`config.mk`:
```
export PLATFORM = asap7
export DESIGN_NAME = cci_rd_arbiter
export DESIGN_NICKNAME = d
export VERILOG_FILES = /design/src/rtl/cci_rd_arbiter.sv
export SDC_FILE = /design/constraint.sdc
export NUM_CORES = 1
export LEC_CHECK = 0
export BUFFER_PORTS_ARGS = -buffer_cell BUFx2_ASAP7_75t_R
export CAP_MARGIN = 20
export CORE_AREA = 1 1 40.3 40.5
export CORNER = TC
export CTS_BUF_LIST = BUFx8_ASAP7_75t_R
export DETAILED_ROUTE_END_ITERATION = 12
export DIE_AREA = 0 0 41.3 41.5
export GPL_TIMING_DRIVEN = 0
export SETUP_SLACK_MARGIN = 5.0
export SYNTH_ARGS = -nofsm -noshare
export SYNTH_HDL_FRONTEND = slang
export SYNTH_SLANG_ARGS = --single-unit
export TNS_END_PERCENT = 5
```
`constraint.sdc`:
```
# times in ps, capacitances in fF
create_clock -name clk -period 940 [get_ports clk]
set_input_delay 188 -clock clk [delete_from_list [all_inputs] [get_ports clk]]
set_output_delay 188 -clock clk [all_outputs]
set_load 10 [all_outputs]
```
`src/rtl/cci_rd_arbiter.sv`:
```
// cci_rd_arbiter: round-robin CCI TX0 read arbiter with an mdata tag pool.
// Define CCI_ARB_HAZARD_STALL_EN to hold off reads that hit a live cache line.
module cci_rd_arbiter #(
    parameter int NUM_REQ    = 4,
    parameter int ADDR_WIDTH = 32,
    parameter int TAG_WIDTH  = 5,
    parameter int DATA_WIDTH = 512
) (
    input  logic                          clk,
    input  logic                          reset,
    input  logic [NUM_REQ-1:0]            req_valid,
    input  logic [NUM_REQ*ADDR_WIDTH-1:0] req_addr,
    output logic [NUM_REQ-1:0]            req_ready,
    input  logic                          tx_c0_almostfull,
    output logic                          tx_c0_rdvalid,
    output logic [ADDR_WIDTH-1:0]         tx_c0_addr,
    output logic [TAG_WIDTH-1:0]          tx_c0_tag,
    input  logic                          rx_c0_rdvalid,
    input  logic [TAG_WIDTH-1:0]          rx_c0_tag,
    input  logic [DATA_WIDTH-1:0]         rx_c0_data,
    output logic [NUM_REQ-1:0]            rsp_valid,
    output logic [DATA_WIDTH-1:0]         rsp_data,
    output logic [TAG_WIDTH:0]            outstanding,
    output logic                          err_spurious,
    output logic                          hazard_stall
);
    localparam int NTAGS = 2 ** TAG_WIDTH;
    localparam int IW    = $clog2(NUM_REQ);

    logic [NTAGS-1:0]      live;
    logic [IW-1:0]         tag_owner [NTAGS];
    logic [IW-1:0]         rr_ptr;
    logic [NUM_REQ-1:0]    haz;
    logic [NUM_REQ-1:0]    elig;
    logic [NUM_REQ-1:0]    rsp_sel;
    logic                  any_free;
    logic                  gnt_found;
    logic                  rsp_hit;
    logic [IW-1:0]         gnt_idx;
    logic [TAG_WIDTH-1:0]  free_tag;
    logic [ADDR_WIDTH-1:0] gnt_addr;
    logic [NTAGS-1:0]      alloc_mask;
    logic [NTAGS-1:0]      free_mask;

    assign any_free = ~&live;
    assign elig     = req_valid & ~haz
                    & {NUM_REQ{any_free && !tx_c0_almostfull && !reset}};
    assign rsp_hit  = rx_c0_rdvalid && live[rx_c0_tag];
    assign gnt_addr = req_addr[int'(gnt_idx)*ADDR_WIDTH +: ADDR_WIDTH];

    // Round-robin search starting at rr_ptr, wrapping past NUM_REQ-1
    always_comb begin
        int j;
        j         = 0;
        gnt_found = 1'b0;
        gnt_idx   = '0;
        for (int k = 0; k < NUM_REQ; k++) begin
            j = int'(rr_ptr) + k;
            if (j >= NUM_REQ) j = j - NUM_REQ;
            if (!gnt_found && elig[j]) begin
                gnt_found = 1'b1;
                gnt_idx   = IW'(j);
            end
        end
    end

    always_comb begin
        req_ready = '0;
        if (gnt_found) req_ready[gnt_idx] = 1'b1;
    end

    always_comb begin
        free_tag = '0;
        for (int t = NTAGS - 1; t >= 0; t--)
            if (!live[t]) free_tag = TAG_WIDTH'(t);
    end

    always_comb begin
        rsp_sel = '0;
        rsp_sel[tag_owner[rx_c0_tag]] = 1'b1;
    end

    assign alloc_mask = gnt_found ? (NTAGS'(1) << free_tag) : '0;
    assign free_mask  = rsp_hit ? (NTAGS'(1) << rx_c0_tag) : '0;

    always_ff @(posedge clk) begin
        if (gnt_found) tag_owner[free_tag] <= gnt_idx;
    end

    always_ff @(posedge clk) begin
        if (reset) begin
            live          <= '0;
            rr_ptr        <= '0;
            tx_c0_rdvalid <= 1'b0;
            tx_c0_addr    <= '0;
            tx_c0_tag     <= '0;
            rsp_valid     <= '0;
            rsp_data      <= '0;
            outstanding   <= '0;
            err_spurious  <= 1'b0;
        end else begin
            tx_c0_rdvalid <= gnt_found;
            rsp_valid     <= '0;
            if (gnt_found) begin
                tx_c0_addr <= gnt_addr;
                tx_c0_tag  <= free_tag;
                rr_ptr     <= (int'(gnt_idx) == NUM_REQ - 1) ? '0 : gnt_idx + 1'b1;
            end
            if (rsp_hit) begin
                rsp_valid <= rsp_sel;
                rsp_data  <= rx_c0_data;
            end else if (rx_c0_rdvalid) begin
                err_spurious <= 1'b1;
            end
            // A tag freed here only becomes allocatable next cycle
            live <= (live | alloc_mask) & ~free_mask;
            case ({gnt_found, rsp_hit})
                2'b10:   outstanding <= outstanding + 1'b1;
                2'b01:   outstanding <= outstanding - 1'b1;
                default: outstanding <= outstanding;
            endcase
        end
    end

`ifdef CCI_ARB_HAZARD_STALL_EN
    logic [ADDR_WIDTH-1:0] tag_addr [NTAGS];

    always_ff @(posedge clk) begin
        if (gnt_found) tag_addr[free_tag] <= gnt_addr;
    end

    always_comb begin
        haz = '0;
        for (int i = 0; i < NUM_REQ; i++)
            for (int t = 0; t < NTAGS; t++)
                if (live[t] && tag_addr[t] == req_addr[i*ADDR_WIDTH +: ADDR_WIDTH])
                    haz[i] = 1'b1;
    end

    assign hazard_stall = !reset && |(req_valid & haz);
`else
    assign haz          = '0;
    assign hazard_stall = 1'b0;
`endif

endmodule

```
## Yosys cells after proc, flatten, opt, wreduce, memory -nomap -nowiden

Memory sizes are Yosys's and may differ from the RTL's.
Cells that the tools add are included.

| word-level totals | value |
|---|---|
| memory bits (writable) | 64 |
| memories kept | 1 |
| flip-flop bits (word level) | 595 |
| input port bits | 653 |
| word-level logic and storage cells | 131 |
| output and inout bits | 566 |

Memories:

| name | depth | bits a word | rd ports | clocked after Yosys merged registers in | wr ports | RTL line | RTL |
|---|---|---|---|---|---|---|---|
| tag_owner | 32 | 2 | 1 | 0 | 1 | 31 | `logic [IW-1:0] tag_owner [NTAGS];` |

| operators by class | value |
|---|---|
| reduce and logical (&&, ||, !) cells | 18 |
| equality and inequality tests | 3 |
| multiplexer cells | 69 |
| add/subtract/negate cells | 10 |
| order comparisons | 13 |
| shift operators | 3 |
| bitwise operators | 5 |

Operator list:

| cell | number |
|---|---|
| 2-to-1 mux 32 bit | 6 |
| 2-to-1 mux 5 bit | 32 |
| less-than comparator 32 x 4 -> 1 bit, second input constant | 4 |
| indexed part select 128 x 8 -> 32 bit | 1 |
| left shift 1 x 5 -> 32 bit, first input constant | 2 |
| bitwise AND 32 bit | 1 |
| NOT 32 bit | 1 |
| OR 32 bit | 1 |
| AND reduction 32 bit | 1 |
| 2-to-1 mux 1 bit | 17 |
| case mux 6 bit (2 select lines) | 1 |
| subtractor 3 x 3 -> 4 bit, second input constant | 3 |
| 2-to-1 mux 2 bit | 5 |
| greater-or-equal comparator 3 bit, second input constant | 3 |
| binary-select mux 1 bit (select 2 bit) | 4 |
| logical AND 1 bit | 8 |
| adder 2 x 2 -> 3 bit, second input constant | 2 |
| adder 6 x 1 -> 6 bit, second input constant | 1 |
| logical NOT 1 bit | 6 |
| less-than comparator 2 x 3 -> 1 bit, second input constant | 2 |
| less-than comparator 5 x 6 -> 1 bit, second input constant | 1 |
| subtractor 6 x 1 -> 6 bit, second input constant | 1 |
| binary-select mux 1 bit (select 5 bit) | 1 |
| bitwise AND 4 bit | 1 |
| 13 further kinds | 16 |

## Longest topological paths before layout

Gate-level depths: netlist (run 1).

| depth | value |
|---|---|
| word-level depth | 36 |
| mapped depth | 18 |
| depth with buffers taken out | 14 |

## Worst setup path after synthesis (run 1)

No wires, ideal clock.

| path | value |
|---|---|
| path kind | input to output |
| start | in reset |
| end | out req_ready[0] |
| data required time | 752.0 ps |
| data arrival time | 451.1 ps |
| buffers on the path | 4 |
| slack | 300.9 ps |
| cell stages on the path | 10 |
| cell sequence | BUFx2 -> NOR2x1 -> OA31x2 -> BUFx6f -> AND3x1 -> OA22x2 -> OA21x2 -> BUFx3 -> BUFx3 -> AND2x2 |

| on the way | value |
|---|---|
| longest elaborated chain between the ends | 21 |
| elaborated cells on any way between the ends | 35 |
| those cells by class | order compare: 2; mux: 23; bitwise: 1; reduce/logical: 9 |

RTL lines:

| what | RTL line | RTL |
|---|---|---|
| start: declaration | 10 | `input logic reset,` |
| logical NOT 1 bit (*) | 47 | `& {NUM_REQ{any_free && !tx_c0_almostfull && !reset}};` |
| logical AND 1 bit (*) | 47 |  |
| bitwise AND 4 bit (*) | 47 |  |
| binary-select mux 1 bit (select 2 bit) | 60 | `if (!gnt_found && elig[j]) begin` |
| 2-to-1 mux 1 bit (not written as such) (2 in a row) | 60 |  |
| 2-to-1 mux 1 bit | 60 |  |
| logical NOT 1 bit | 60 |  |
| logical AND 1 bit | 60 |  |
| (+4 left out) | -- |  |
| logical NOT 1 bit | 60 |  |
| logical AND 1 bit | 60 |  |
| 2-to-1 mux 2 bit | 60 |  |
| less-than comparator 2 x 3 -> 1 bit (not written as such) or greater-or-equal comparator 2 x 1 -> 1 bit (tied branches) | 69 | `if (gnt_found) req_ready[gnt_idx] = 1'b1;` |
| logical AND 1 bit (not written as such) | 69 |  |
| 2-to-1 mux 1 bit (not written as such) | 69 |  |
| demux 1 bit (select 2 bit) | 69 |  |
| 2-to-1 mux 4 bit (*) | 69 |  |
| end: declaration | 13 | `output logic [NUM_REQ-1:0] req_ready,` |

Every way passes the cells marked *; elsewhere a longest branch is shown, timed or not. The select of a mux whose other input is x is not followed.

## Worst setup path after layout (run 1)

| path | value |
|---|---|
| start | reg live[11] |
| end | out req_ready[0] |

| on the way | value |
|---|---|
| longest elaborated chain between the ends | 23 |
| elaborated cells on any way between the ends | 37 |
| those cells by class | order compare: 2; mux: 23; bitwise: 1; reduce/logical: 11 |

RTL lines:

| what | RTL line | RTL |
|---|---|---|
| start: declaration | 30 | `logic [NTAGS-1:0] live;` |
| start signal: assignment | 116 | `live <= (live \| alloc_mask) & ~free_mask;` |
| AND reduction 32 bit (*) | 45 | `assign any_free = ~&live;` |
| logical NOT 1 bit (*) | 45 |  |
| logical AND 1 bit (*) (2 in a row) | 47 |  |
| bitwise AND 4 bit (*) | 47 |  |
| binary-select mux 1 bit (select 2 bit) | 60 |  |
| 2-to-1 mux 1 bit (not written as such) (2 in a row) | 60 |  |
| 2-to-1 mux 1 bit | 60 |  |
| logical NOT 1 bit | 60 |  |
| (+5 left out) | -- |  |
| logical NOT 1 bit | 60 |  |
| logical AND 1 bit | 60 |  |
| 2-to-1 mux 2 bit | 60 |  |
| less-than comparator 2 x 3 -> 1 bit (not written as such) or greater-or-equal comparator 2 x 1 -> 1 bit (tied branches) | 69 |  |
| logical AND 1 bit (not written as such) | 69 |  |
| 2-to-1 mux 1 bit (not written as such) | 69 |  |
| demux 1 bit (select 2 bit) | 69 |  |
| 2-to-1 mux 4 bit (*) | 69 |  |

Marked as above.

==> flow_results.xml, run 1 <==
<?xml version="1.0" encoding="UTF-8"?>
<metrics>
  <group name="job">
    <metric name="timing.max_cap.violations" unit="">0</metric>
  </group>
  <group name="yosys">
    <metric name="synth.area.top_cells" unit="">DFFHQNx1_ASAP7_75t_R, OA211x2_ASAP7_75t_R, AO21x1_ASAP7_75t_R</metric>
    <metric name="syn_inst" unit="">3276</metric>
    <metric name="synth_top_area_cell" unit="">DFFHQNx1_ASAP7_75t_R</metric>
    <metric name="synth_seq_area_share" unit="%">45.49</metric>
    <metric name="synth_cell_types" unit="">42</metric>
    <metric name="synth_largest_type_area_fraction" unit="%">45.49</metric>
    <metric name="asyncSetResetFlopFracSynth" unit="%">0</metric>
    <metric name="ys.flop_type" unit="">DFFHQNx1_ASAP7_75t_R</metric>
    <metric name="cell_area_after_technology_mapping" unit="sq um">422.4</metric>
    <metric name="ys_seq_elements" unit="">659</metric>
    <metric name="post_synth.cell_area_avg" unit="sq um">0.1290</metric>
    <metric name="yosys_synthesis_warning_count" unit="">1</metric>
    <metric name="post_syn_nets" unit="">3931</metric>
  </group>
  <group name="clock_network">
    <metric name="cts_resized" unit="">0</metric>
    <metric name="cts-buffers-inserted" unit="">83</metric>
    <metric name="ctsHtreeMaxLevel" unit="">3</metric>
    <metric name="clock-root-buffer" unit="">BUFx8_ASAP7_75t_R</metric>
    <metric name="numClockSinks" unit="">659</metric>
    <metric name="cts_buffer_depth" unit="">3</metric>
    <metric name="clk_pin_slew_worst_paths" unit="ps">16</metric>
    <metric name="cts.hold.buffers_added" unit="">0</metric>
    <metric name="tritoncts_clock_tree" unit="">built</metric>
    <metric name="insertion_delay" unit="ps">101</metric>
    <metric name="cts_post_setup_buffers_inserted" unit="">0</metric>
  </group>
  <group name="sta">
    <metric name="worst_slew_margin_rel" unit="%">55.32</metric>
    <metric name="fin_skew" unit="ps">9.629</metric>
    <metric name="grt_setup_unrepaired" unit="">false</metric>
    <metric name="fmax" unit="GHz">1.333</metric>
    <metric name="fin_crit_sh" unit="%">79.81</metric>
    <metric name="max_slew_violation_count" unit="">0</metric>
    <metric name="final-hold-violation-count" unit="">0</metric>
    <metric name="tightestPinTransition" unit="ps">143.0</metric>
    <metric name="final.setup.tns" unit="ps">0</metric>
    <metric name="finalSetupViolations" unit="">0</metric>
    <metric name="hold-worst-slack" unit="ps">52.25</metric>
    <metric name="final_critical_path_setup_slack" unit="ps">189.8</metric>
    <metric name="min_period" unit="ps">750.2</metric>
  </group>
  <group name="floorplan">
    <metric name="fp.dieW" unit="microns">41.30</metric>
    <metric name="floorplan.die_area" unit="sq um">1714</metric>
    <metric name="floorplan.initialDensity" unit="%">27.30</metric>
    <metric name="floorplan.core_area" unit="sq um">1548</metric>
    <metric name="top_level_ports" unit="">1219</metric>
    <metric name="die_height" unit="microns">41.50</metric>
    <metric name="num_rows" unit="">146</metric>
  </group>
  <group name="grt">
    <metric name="grt_pass1_vias" unit="">33940</metric>
    <metric name="grtUsageTotal" unit="%">12.06</metric>
    <metric name="grt-ovfl-total" unit="">0</metric>
    <metric name="global_route.usage.m3" unit="%">20.87</metric>
    <metric name="grt_max_degree" unit="">14</metric>
    <metric name="busiest_layer" unit="">M2</metric>
    <metric name="grt_use_m4" unit="%">8.149</metric>
    <metric name="global_route.usage.m2" unit="%">24.73</metric>
    <metric name="global_route_wire_length_before_repair" unit="microns">24230</metric>
  </group>
  <group name="drt">
    <metric name="vias" unit="">39070</metric>
    <metric name="wl_per_cell" unit="microns">3.617</metric>
    <metric name="drt_iter0_drc" unit="">754</metric>
    <metric name="via_per_inst" unit="">7.813</metric>
    <metric name="remaining_drc_errors" unit="">0</metric>
    <metric name="drtPass1Iterations" unit="">4</metric>
    <metric name="route.final.wire_length" unit="microns">18090</metric>
    <metric name="route.antenna.remaining_nets" unit="">0</metric>
  </group>
  <group name="min_path">
    <metric name="hold_path_class" unit="">flip-flop to flip-flop</metric>
    <metric name="holdCritStartpoint" unit="">tag_owner[16][1]</metric>
    <metric name="min_delay_path_depth" unit="">1</metric>
    <metric name="min_delay_worst_endpoint" unit="">tag_owner[16][1]</metric>
  </group>
  <group name="final_layout">
    <metric name="fin_nets" unit="">5230</metric>
    <metric name="drive_gt1_share" unit="%">51.84</metric>
    <metric name="synthToLayoutAreaGrowth" unit="%">28.43</metric>
    <metric name="final_core_utilization" unit="%">35.06</metric>
    <metric name="antenna_cells_inserted" unit="">0</metric>
  </group>
  <group name="run_status">
    <metric name="status" unit="">completed</metric>
  </group>
  <group name="power">
    <metric name="power.leakage" unit="nW">495.1</metric>
    <metric name="worst_ir_drop_vdd" unit="mV">1.265</metric>
    <metric name="ratio_of_total_power_to_cell_area" unit="nW/um^2">4271</metric>
  </group>
  <group name="critical_path">
    <metric name="timing.critical_path.slowest_cell_delay" unit="ps">68</metric>
    <metric name="critical_path.cell_chain" unit="">OR4x1, OR5x1, BUFx6f, OA31x2, BUFx6f, AO21x1, OA22x2, OA21x2, BUFx3, BUFx3, AND2x2, BUFx2</metric>
    <metric name="path_class" unit="">flip-flop to primary output</metric>
    <metric name="critPathArrivalTime" unit="ps">562</metric>
    <metric name="worstSetupStartpointType" unit="">flip-flop</metric>
    <metric name="critical_path.reg2reg.startpoint" unit="">live[11]</metric>
    <metric name="critical_path_s_slowest_cell" unit="">DFFHQNx1_ASAP7_75t_R</metric>
    <metric name="critical_path.reg2reg.endpoint" unit="">outstanding[5]</metric>
    <metric name="endpoint_kind" unit="">primary output</metric>
    <metric name="path_max_fanout" unit="">10</metric>
    <metric name="ff2ff_path_depth" unit="">17</metric>
    <metric name="regToRegSetupSlack" unit="ps">347</metric>
    <metric name="cp_data_required_time" unit="ps">752</metric>
  </group>
  <group name="place">
    <metric name="globalplace.congestion" unit="">0.6497</metric>
    <metric name="io_buffer_count" unit="">1214</metric>
    <metric name="place_ws" unit="ps">243.0</metric>
    <metric name="place_hpwl" unit="microns">14890</metric>
  </group>
</metrics>
## sequential cells by signal, summed over array words and instances, names as in the netlist
signal	flops
rsp_data	512
tag_owner	64
live	32
tx_c0_addr	32
outstanding	6
tx_c0_tag	5
rsp_valid	4
rr_ptr	2
err_spurious	1
tx_c0_rdvalid	1
## power breakdown
group | switching, mW | leakage (nW) | internal (mW) | total [mW]
combinational | 0.439 | 322 | 0.242 | 0.681
clock | 0.324 | 26.1 | 0.371 | 0.696
sequential | 0.0193 | 147 | 0.921 | 0.940
total | 0.783 | 495 | 1.53 | 2.32
## cells by family (layout without fill, tap and decap cells)
kind of cell / after synthesis / after routing / share of synthesized area (%)
DFF: 659 / 659 / 45.49
AOI/OAI and AO/OA: 1378 / 1378 / 35.78
buffers and inverters: 917 / 2276 / 11.71
other: 1 / 1 / 0.01035
and+or+nand+nor: 319 / 319 / 6.920
adders and majority gates: 2 / 2 / 0.09664
## cell usage in the layout, fill, tap and decap left out, drive strengths merged, types with 3 or more instances in the layout
cell type / n
AND2: 43
AND3: 19
AND4: 24
AND5: 3
AO21: 569
AO211: 5
AO221: 9
AOI21: 17
AOI211: 8
AOI221: 56
BUF: 1615
CKINVDC: 4
DFFHQN: 659
INV: 657
NAND2: 52
NOR2: 37
NOR3: 4
OA21: 42
OA211: 593
OA22: 7
OAI21: 42
OAI22: 20
OR2: 76
OR3: 34
OR4: 24
## per-layer routing
layer,vias up,wire (microns)
M5,6,1642
M3,3429,7287
M1,13890,-
M6,0,1
M7,-,0
M2,20810,6043
M4,939,3114
## worst max path at each step
| stage | startpoint | end | slack [ps] | depth (start not counted) |
|---|---|---|---|---|
| finish | live[11] | req_ready[0] | 190 | 12 |
| global route | live[15] | req_ready[0] | 172 | 12 |
| CTS | live[11] | req_ready[0] | 184 | 12 |
| detailed placement | rx_c0_tag[1] | outstanding[5] | 243 | 17 |
| global placement | rx_c0_tag[1] | outstanding[5] | 243 | 17 |
| floorplan | reset | req_ready[0] | 301 | 10 |
## critical path, delay by kind of cell, from the launching register on
| family | cells | cell delay [ps] |
|---|---|---|
| flops | 1 | 68 |
| buf+inv | 5 | 140 |
| simple gates | 3 | 136 |
| compound gates | 4 | 110 |
## cell type report
type,instances,area (sq um)
multi-input cells,1699,180.8
inverters,616,26.97
clock inverters,45,3.426
tie cells,1,0.04374
well taps,366,10.67
plain buffers,301,22.48
flip-flops and latches,659,192.2
clock buffers,100,17.50
fillers,7626,1005
repair buffers,1214,88.50
## per-stage QoR
stage | area [sq um] | total power, mW | std cells
after floorplan | 422.4 | 1.462 | 3276
after global placement | 521.6 | 1.643 | 4856
after detailed placement | 521.6 | 1.645 | 4856
after CTS | 542.5 | 2.321 | 5001
after global routing | 542.5 | 2.374 | 5001
final | 542.5 | 2.317 | 5001
## cells in the mapped netlist (23+ instances only)
| library cell | instances |
|---|---|
| OR2x2_ASAP7_75t_R | 75 |
| INVx1_ASAP7_75t_R | 614 |
| OA21x2_ASAP7_75t_R | 42 |
| AND2x2_ASAP7_75t_R | 42 |
| AO21x1_ASAP7_75t_R | 569 |
| NAND2x1_ASAP7_75t_R | 52 |
| DFFHQNx1_ASAP7_75t_R | 659 |
| BUFx2_ASAP7_75t_R | 284 |
| OA211x2_ASAP7_75t_R | 593 |
| OR3x1_ASAP7_75t_R | 33 |
| OAI21x1_ASAP7_75t_R | 42 |
| AND4x1_ASAP7_75t_R | 24 |
| NOR2x1_ASAP7_75t_R | 37 |
| OR4x1_ASAP7_75t_R | 23 |
| AOI221x1_ASAP7_75t_R | 56 |
Power figures use the tool's default switching activity.
==> run 2: changes to the inputs <==
--- a/config.mk
+++ b/config.mk
@@ -5,13 +5,14 @@
 export SDC_FILE = /design/constraint.sdc
 export NUM_CORES = 1
 export LEC_CHECK = 0
+export ABC_AREA = 1
 export BUFFER_PORTS_ARGS = -buffer_cell BUFx2_ASAP7_75t_R
 export CAP_MARGIN = 20
-export CORE_AREA = 1 1 40.3 40.5
+export CORE_AREA = 1 1 40.8 41
 export CORNER = TC
 export CTS_BUF_LIST = BUFx8_ASAP7_75t_R
 export DETAILED_ROUTE_END_ITERATION = 12
-export DIE_AREA = 0 0 41.3 41.5
+export DIE_AREA = 0 0 41.8 42
 export GPL_TIMING_DRIVEN = 0
 export SETUP_SLACK_MARGIN = 5.0
 export SYNTH_ARGS = -nofsm -noshare
==> constraint.sdc (replaced) <==
# times in ps, capacitances in fF
create_clock -name clk -period 660 [get_ports clk]
set_input_delay 132 -clock clk [delete_from_list [all_inputs] [get_ports clk]]
set_output_delay 132 -clock clk [all_outputs]
set_load 10 [all_outputs]
==> run 2 against run 1 <==
  * The run now ends with negative setup slack unresolved
  * Die area up 2.4%
  * Combinational power rose to 3.0 times the previous value
  * Critical path depth up 7
  * Largest power group is now combinational cells
  * Synthesized area up 2.9%
  * Count of clock-buffer cells in the layout up 13
  * Final cell count up 4.9%
  * Clock power up 55%
  * Critical endpoint is now req_ready[2]
==> flow_results.xml, run 2 <==
<?xml version="1.0" encoding="UTF-8"?>
<metrics>
  <group name="yosys">
    <metric name="synth_compound_gate_area_share" unit="%">34.39</metric>
    <metric name="yosys.area_share.adder" unit="%">0.09393</metric>
    <metric name="yosys.cell_count.top_type" unit="">OA21x2_ASAP7_75t_R</metric>
    <metric name="cell_area_after_technology_mapping" unit="sq um">434.6</metric>
    <metric name="synth_common_cells" unit="">OA21x2_ASAP7_75t_R, INVx1_ASAP7_75t_R, DFFHQNx1_ASAP7_75t_R</metric>
    <metric name="post_syn_nets" unit="">4112</metric>
    <metric name="syn_inst" unit="">3457</metric>
    <metric name="post_synth.cell_area_avg" unit="sq um">0.1257</metric>
    <metric name="synth_cell_types" unit="">40</metric>
    <metric name="asyncSetResetFlopFracSynth" unit="%">0</metric>
    <metric name="ys.flop_type" unit="">DFFHQNx1_ASAP7_75t_R</metric>
    <metric name="synth_largest_type_area_fraction" unit="%">44.21</metric>
    <metric name="synthXorXnorAreaFrac" unit="%">0.1107</metric>
    <metric name="synth.area.top_cells" unit="">DFFHQNx1_ASAP7_75t_R, OA21x2_ASAP7_75t_R, INVx1_ASAP7_75t_R</metric>
    <metric name="synth_top_area_cell" unit="">DFFHQNx1_ASAP7_75t_R</metric>
    <metric name="synthSimpleGateAreaFrac" unit="%">9.849</metric>
    <metric name="dominant_combinational_cell_family_by_area_after_synthesis" unit="">compound AO/OA/AOI/OAI gates</metric>
    <metric name="yosys_synthesis_warning_count" unit="">1</metric>
    <metric name="synth_seq_area_share" unit="%">44.21</metric>
    <metric name="ys_seq_elements" unit="">659</metric>
  </group>
  <group name="clock_network">
    <metric name="ctsHtreeMaxLevel" unit="">3</metric>
    <metric name="cts-buffers-inserted" unit="">87</metric>
    <metric name="cts.hold.buffers_added" unit="">0</metric>
    <metric name="clk_pin_slew_worst_paths" unit="ps">16</metric>
    <metric name="numClockSinks" unit="">659</metric>
    <metric name="cts_buffer_depth" unit="">3</metric>
    <metric name="insertion_delay" unit="ps">103</metric>
    <metric name="clock-root-buffer" unit="">BUFx8_ASAP7_75t_R</metric>
    <metric name="tritoncts_clock_tree" unit="">built</metric>
  </group>
  <group name="floorplan">
    <metric name="floorplan.die_area" unit="sq um">1756</metric>
    <metric name="top_level_ports" unit="">1219</metric>
    <metric name="floorplan.core_area" unit="sq um">1577</metric>
    <metric name="num_rows" unit="">147</metric>
    <metric name="die_height" unit="microns">42</metric>
    <metric name="fp.dieW" unit="microns">41.80</metric>
    <metric name="floorplan.initialDensity" unit="%">27.55</metric>
  </group>
  <group name="grt">
    <metric name="grtUsageTotal" unit="%">12.02</metric>
    <metric name="grt-ovfl-total" unit="">0</metric>
    <metric name="grt_pass1_vias" unit="">33240</metric>
    <metric name="grt_max_degree" unit="">19</metric>
    <metric name="global_route_wire_length_before_repair" unit="microns">24380</metric>
  </group>
  <group name="run_status">
    <metric name="status" unit="">complete, but fails checks</metric>
    <metric name="failed_checks" unit="">negative setup slack</metric>
  </group>
  <group name="sta">
    <metric name="final-hold-violation-count" unit="">0</metric>
    <metric name="worst_slew_margin_rel" unit="%">64.48</metric>
    <metric name="min_period" unit="ps">722.0</metric>
    <metric name="fmax" unit="GHz">1.385</metric>
    <metric name="finalSetupViolations" unit="">4</metric>
    <metric name="final_critical_path_setup_slack" unit="ps">-61.98</metric>
    <metric name="grt_setup_unrepaired" unit="">true</metric>
    <metric name="tightestPinTransition" unit="ps">113.7</metric>
    <metric name="fin_crit_sh" unit="%">109.4</metric>
    <metric name="max_slew_violation_count" unit="">0</metric>
    <metric name="hold-worst-slack" unit="ps">60.07</metric>
    <metric name="fin_skew" unit="ps">9.582</metric>
  </group>
  <group name="critical_path">
    <metric name="critical_path.reg2reg.startpoint" unit="">live[16]</metric>
    <metric name="path_max_fanout" unit="">10</metric>
    <metric name="path_class" unit="">flip-flop to primary output</metric>
    <metric name="endpoint_kind" unit="">primary output</metric>
    <metric name="worstSetupStartpointType" unit="">flip-flop</metric>
    <metric name="cp_data_required_time" unit="ps">528</metric>
    <metric name="startpoint" unit="">live[16]</metric>
    <metric name="critPathArrivalTime" unit="ps">590</metric>
  </group>
  <group name="final_layout">
    <metric name="drive_gt1_share" unit="%">57.02</metric>
    <metric name="final_core_utilization" unit="%">35.72</metric>
    <metric name="final_cell_mix" unit="">BUFx2_ASAP7_75t_R, OA21x2_ASAP7_75t_R, INVx1_ASAP7_75t_R, DFFHQNx1_ASAP7_75t_R, NAND2x1_ASAP7_75t_R</metric>
    <metric name="layout_top_registers" unit="">rsp_data x512, tag_owner x64</metric>
    <metric name="fin_nets" unit="">5464</metric>
    <metric name="regMostFlops" unit="">rsp_data</metric>
    <metric name="max_ffs_per_register" unit="">512</metric>
    <metric name="final_common_cell" unit="">BUFx2_ASAP7_75t_R</metric>
    <metric name="antenna_cells_inserted" unit="">0</metric>
    <metric name="layout.filler_cells" unit="">7794</metric>
    <metric name="synthToLayoutAreaGrowth" unit="%">29.64</metric>
  </group>
  <group name="drt">
    <metric name="remaining_drc_errors" unit="">0</metric>
    <metric name="wl_per_cell" unit="microns">3.492</metric>
    <metric name="route.final.wire_length" unit="microns">18320</metric>
    <metric name="vias" unit="">37240</metric>
    <metric name="drt_iter0_drc" unit="">586</metric>
    <metric name="via_per_inst" unit="">7.097</metric>
    <metric name="route.antenna.remaining_nets" unit="">0</metric>
    <metric name="drtPass1Iterations" unit="">5</metric>
  </group>
  <group name="place">
    <metric name="place_hpwl" unit="microns">15290</metric>
    <metric name="io_buffer_count" unit="">1216</metric>
    <metric name="globalplace.congestion" unit="">0.6970</metric>
  </group>
  <group name="min_path">
    <metric name="hold_path_class" unit="">primary input to flip-flop</metric>
    <metric name="holdCritStartpoint" unit="">rx_c0_data[116]</metric>
  </group>
  <group name="power">
    <metric name="power.leakage" unit="nW">523.1</metric>
    <metric name="design_power_total" unit="mW">4.558</metric>
    <metric name="worst_ir_drop_vdd" unit="mV">4.438</metric>
    <metric name="ratio_of_total_power_to_cell_area" unit="nW/um^2">8090</metric>
  </group>
  <group name="job">
    <metric name="timing.max_cap.violations" unit="">0</metric>
  </group>
</metrics>
-- run 2: logic make-up after synthesis --
family,count (synthesis)
fa+ha+maj,2
flops,659
simple gates,440
other cells,1
compound gates,1415
xor+xnor,3
buf+inv,937
-- run 2: where the power goes --
part	switching, mW	internal [mW]
registers	0.0372	1.36
logic	1.37	0.702
clock network	0.485	0.599
total	1.89	2.66
-- run 2: path summary, 6_finish.rpt --
| kind | endpoint | slack (ps) | depth (start not counted) |
|---|---|---|---|
| setup / recovery | req_ready[2] | -62 | 19 |
| hold / removal | rsp_data[116] | 60 | 3 |
| setup reg to reg | outstanding[5] | 36 | 19 |
| hold reg to reg | tag_owner[29][1] | 62 | 3 |
-- run 2: per-layer routing --
layer	global-route usage, %	routed length, microns	vias up	part of all wire, %
M1	-	-	13810	-
M5	7.777	2060	14	11
M2	22.59	5892	19640	32
M4	8.517	2941	949	16
M3	21.17	7415	2814	40
M7	0	7	-	0.038
M6	0	4	6	0.022
-- run 2: per-stage QoR --
stage | cell area, sq um | setup TNS, ps | std cells | setup WS (ps)
final | 563.4 | -237.3 | 5247 | -61.98
after global placement | 534.1 | -8399 | 5041 | -99.25
after detailed placement | 534.1 | -9377 | 5041 | -102.3
after CTS | 563.0 | -253.0 | 5243 | -65.93
after global routing | 563.4 | -339.3 | 5247 | -86.92
after floorplan | 434.7 | 0 | 3457 | 0.6793
-- run 2: worst max-delay path, stage by stage, from the launching register on --
cell	delay [ps]
DFFHQNx2_ASAP7_75t_R	66
INVx2_ASAP7_75t_R	14
AND3x1_ASAP7_75t_R	30
AND4x2_ASAP7_75t_R	43
AND2x4_ASAP7_75t_R	23
AOI211x1_ASAP7_75t_R	20
BUFx6f_ASAP7_75t_R	25
AND2x2_ASAP7_75t_R	20
OA21x2_ASAP7_75t_R	25
INVx2_ASAP7_75t_R	11
NAND2x1_ASAP7_75t_R	12
NAND2x1_ASAP7_75t_R	18
INVx1_ASAP7_75t_R	15
OR3x1_ASAP7_75t_R	33
BUFx6f_ASAP7_75t_R	21
NAND2x2_ASAP7_75t_R	13
BUFx6f_ASAP7_75t_R	23
BUFx12f_ASAP7_75t_R	21
AND2x4_ASAP7_75t_R	23
BUFx12f_ASAP7_75t_R	20
-- run 2: area by class of cell --
class | instances | area, sq um | share of cell area (%)
multi-input cells | 1860 | 193.5 | 34.34
clock inverters | 46 | 3.805 | 0.6754
plain buffers | 247 | 19.62 | 3.483
well taps | 368 | 10.73 | 1.905
flip-flops and latches | 659 | 192.2 | 34.11
repair buffers | 1264 | 93.55 | 16.60
inverters | 689 | 30.28 | 5.375
tie cells | 1 | 0.04374 | 0.007763
clock buffers | 113 | 19.77 | 3.509
-- run 2: what timing repair did --
action	4_1_cts	5_1_grt
setup buffers	44	4
setup endpoints to repair	5	4
pin swaps	20	8
resized for setup	41	1
==> run 3: changes to the inputs <==
--- a/config.mk
+++ b/config.mk
@@ -8,12 +8,16 @@
 export ABC_AREA = 1
 export BUFFER_PORTS_ARGS = -buffer_cell BUFx2_ASAP7_75t_R
 export CAP_MARGIN = 20
-export CORE_AREA = 1 1 40.8 41
+export CELL_PAD_IN_SITES_DETAIL_PLACEMENT = 0
+export CELL_PAD_IN_SITES_GLOBAL_PLACEMENT = 1
+export CORE_ASPECT_RATIO = 0.75
+export CORE_MARGIN = 1
+export CORE_UTILIZATION = 25
 export CORNER = TC
 export CTS_BUF_LIST = BUFx8_ASAP7_75t_R
 export DETAILED_ROUTE_END_ITERATION = 12
-export DIE_AREA = 0 0 41.8 42
 export GPL_TIMING_DRIVEN = 0
+export PLACE_DENSITY_LB_ADDON = 0.08
 export SETUP_SLACK_MARGIN = 5.0
 export SYNTH_ARGS = -nofsm -noshare
 export SYNTH_HDL_FRONTEND = slang
==> run 3 against run 2 <==
  * The run still ends with negative setup slack unresolved
  * Die area is 8.9% higher
  * Highest routed layer unchanged
  * Critical path type unchanged
  * Non-clock buffer count is 13 higher
  * Final area fell by 0.35%
  * Clock skew fell by 2.4 ps
==> flow_results.xml, run 3 (synthesized netlist as in run 2, its figures left out) <==
<?xml version="1.0" encoding="UTF-8"?>
<metrics>
  <group name="clock_network">
    <metric name="ctsHtreeMaxLevel" unit="">3</metric>
    <metric name="numClockSinks" unit="">659</metric>
    <metric name="insertion_delay" unit="ps">100</metric>
    <metric name="cts-buffers-inserted" unit="">86</metric>
    <metric name="clock-root-buffer" unit="">BUFx8_ASAP7_75t_R</metric>
    <metric name="cts.hold.buffers_added" unit="">0</metric>
    <metric name="clk_pin_slew_worst_paths" unit="ps">15</metric>
    <metric name="cts_buffer_depth" unit="">3</metric>
    <metric name="tritoncts_clock_tree" unit="">built</metric>
  </group>
  <group name="final_layout">
    <metric name="layout_top_registers" unit="">rsp_data x512, tag_owner x64</metric>
    <metric name="max_ffs_per_register" unit="">512</metric>
    <metric name="drive_gt1_share" unit="%">57.00</metric>
    <metric name="final-instance-count-excl-fill" unit="">5214</metric>
    <metric name="fin_nets" unit="">5476</metric>
    <metric name="final_cell_mix" unit="">BUFx2_ASAP7_75t_R, OA21x2_ASAP7_75t_R, INVx1_ASAP7_75t_R, DFFHQNx1_ASAP7_75t_R, NAND2x1_ASAP7_75t_R</metric>
    <metric name="final_design_area_no_fill" unit="sq um">561.4</metric>
    <metric name="synthToLayoutAreaGrowth" unit="%">29.18</metric>
    <metric name="antenna_cells_inserted" unit="">0</metric>
    <metric name="final_core_utilization" unit="%">32.50</metric>
    <metric name="final_common_cell" unit="">BUFx2_ASAP7_75t_R</metric>
    <metric name="regMostFlops" unit="">rsp_data</metric>
  </group>
  <group name="place">
    <metric name="placed_instances" unit="">5006</metric>
    <metric name="globalplace.congestion" unit="">0.6147</metric>
    <metric name="place_area" unit="sq um">533.1</metric>
    <metric name="place_hpwl" unit="microns">16770</metric>
    <metric name="place_ws" unit="ps">-108.1</metric>
    <metric name="io_buffer_count" unit="">1216</metric>
  </group>
  <group name="sta">
    <metric name="fmax" unit="GHz">1.356</metric>
    <metric name="finalSetupViolations" unit="">4</metric>
    <metric name="grt_setup_unrepaired" unit="">true</metric>
    <metric name="fin_crit_sh" unit="%">111.7</metric>
    <metric name="fin_skew" unit="ps">7.182</metric>
    <metric name="max_slew_violation_count" unit="">0</metric>
    <metric name="tightestPinTransition" unit="ps">113.1</metric>
    <metric name="hold-worst-slack" unit="ps">61.94</metric>
    <metric name="worst_slew_margin_rel" unit="%">64.64</metric>
    <metric name="final_critical_path_setup_slack" unit="ps">-77.54</metric>
    <metric name="min_period" unit="ps">737.5</metric>
    <metric name="final-hold-violation-count" unit="">0</metric>
    <metric name="final.setup.tns" unit="ps">-288.1</metric>
  </group>
  <group name="min_path">
    <metric name="hold_path_class" unit="">flip-flop to flip-flop</metric>
    <metric name="min_delay_path_depth" unit="">3</metric>
  </group>
  <group name="floorplan">
    <metric name="num_rows" unit="">133</metric>
    <metric name="floorplan.initialDensity" unit="%">25.15</metric>
    <metric name="die_height" unit="microns">38.11</metric>
    <metric name="floorplan.die_area" unit="sq um">1911</metric>
    <metric name="top_level_ports" unit="">1219</metric>
    <metric name="floorplan.core_area" unit="sq um">1728</metric>
    <metric name="fp.dieW" unit="microns">50.15</metric>
  </group>
  <group name="power">
    <metric name="ratio_of_total_power_to_cell_area" unit="nW/um^2">8070</metric>
    <metric name="design_power_total" unit="mW">4.531</metric>
    <metric name="worst_ir_drop_vdd" unit="mV">5.038</metric>
    <metric name="power.leakage" unit="nW">522.2</metric>
  </group>
  <group name="grt">
    <metric name="global_route.usage.m2" unit="%">26.04</metric>
    <metric name="grt_pass1_vias" unit="">32100</metric>
    <metric name="global_route_wire_length_before_repair" unit="microns">26090</metric>
    <metric name="grt_max_degree" unit="">20</metric>
    <metric name="grt_use_m4" unit="%">7.024</metric>
    <metric name="global_route.usage.m3" unit="%">20.77</metric>
    <metric name="busiest_layer" unit="">M2</metric>
    <metric name="grtUsageTotal" unit="%">12.14</metric>
    <metric name="grt-ovfl-total" unit="">0</metric>
  </group>
  <group name="run_status">
    <metric name="status" unit="">complete, but fails checks</metric>
    <metric name="failed_checks" unit="">negative setup slack</metric>
  </group>
  <group name="drt">
    <metric name="wl_per_cell" unit="microns">3.871</metric>
    <metric name="route.final.wire_length" unit="microns">20190</metric>
    <metric name="vias" unit="">36870</metric>
    <metric name="drt_iter0_drc" unit="">517</metric>
    <metric name="route.antenna.remaining_nets" unit="">0</metric>
    <metric name="via_per_inst" unit="">7.072</metric>
    <metric name="remaining_drc_errors" unit="">0</metric>
    <metric name="drtPass1Iterations" unit="">4</metric>
  </group>
  <group name="critical_path">
    <metric name="cp_data_required_time" unit="ps">528</metric>
    <metric name="endpoint_kind" unit="">primary output</metric>
    <metric name="ff2ff_path_depth" unit="">19</metric>
    <metric name="worstSetupStartpointType" unit="">flip-flop</metric>
    <metric name="path_class" unit="">flip-flop to primary output</metric>
    <metric name="path_max_fanout" unit="">8</metric>
    <metric name="critPathArrivalTime" unit="ps">606</metric>
  </group>
  <group name="job">
    <metric name="timing.max_cap.violations" unit="">0</metric>
  </group>
</metrics>
run 3: worst paths after layout:
kind	start	end	slack [ps]
max	live[19]	req_ready[2]	-78
min reg2reg	tag_owner[25][1]	tag_owner[25][1]	62
min	tag_owner[25][1]	tag_owner[25][1]	62
max reg2reg	live[19]	outstanding[5]	26
run 3: repair_timing:
item / CTS / global route
setup buffers: 35 / 26
pin swaps: 16 / 9
gates resized for setup: 41 / 7
endpoints found under the setup margin: 5 / 5
run 3: final cells by class:
type	count	area [sq um]
fillers	8935	1166
multi-input cells	1860	193.7
flip-flops and latches	659	192.2
repair buffers	1277	94.71
inverters	689	30.31
plain buffers	247	19.62
clock buffers	106	18.55
well taps	333	9.710
clock inverters	42	2.668
tie cells	1	0.04374
run 3: layer usage:
layer  routed length, microns  share of wire, %
M2                       7713                38
M6                          8             0.040
M5                       2045                10
M7                         10             0.050
M4                       2465                12
M3                       7942                39
run 3: worst max-delay path, cell delays in order, from the launching register on:
cell and delay (ps):
DFFHQNx1_ASAP7_75t_R 63, NOR2x1_ASAP7_75t_R 19, AND3x1_ASAP7_75t_R 31, AND4x2_ASAP7_75t_R 42, AND2x4_ASAP7_75t_R 25, AOI211x1_ASAP7_75t_R 19
BUFx6f_ASAP7_75t_R 25, AND2x4_ASAP7_75t_R 19, OA21x2_ASAP7_75t_R 26, INVx2_ASAP7_75t_R 11, NAND2x1_ASAP7_75t_R 12, NAND2x1_ASAP7_75t_R 18
INVx1_ASAP7_75t_R 14, OR3x1_ASAP7_75t_R 33, BUFx6f_ASAP7_75t_R 22, NAND2x2_ASAP7_75t_R 17, BUFx6f_ASAP7_75t_R 23, BUFx6f_ASAP7_75t_R 18
BUFx12f_ASAP7_75t_R 15, AND2x4_ASAP7_75t_R 20, BUFx12f_ASAP7_75t_R 19
run 3: where the power goes:
part,total [mW],internal (mW),switching [mW],leakage [nW]
Clock,1.02,0.555,0.469,27.1
Sequential,1.40,1.36,0.0364,147
Combinational,2.11,0.731,1.38,348
Total,4.53,2.65,1.88,522
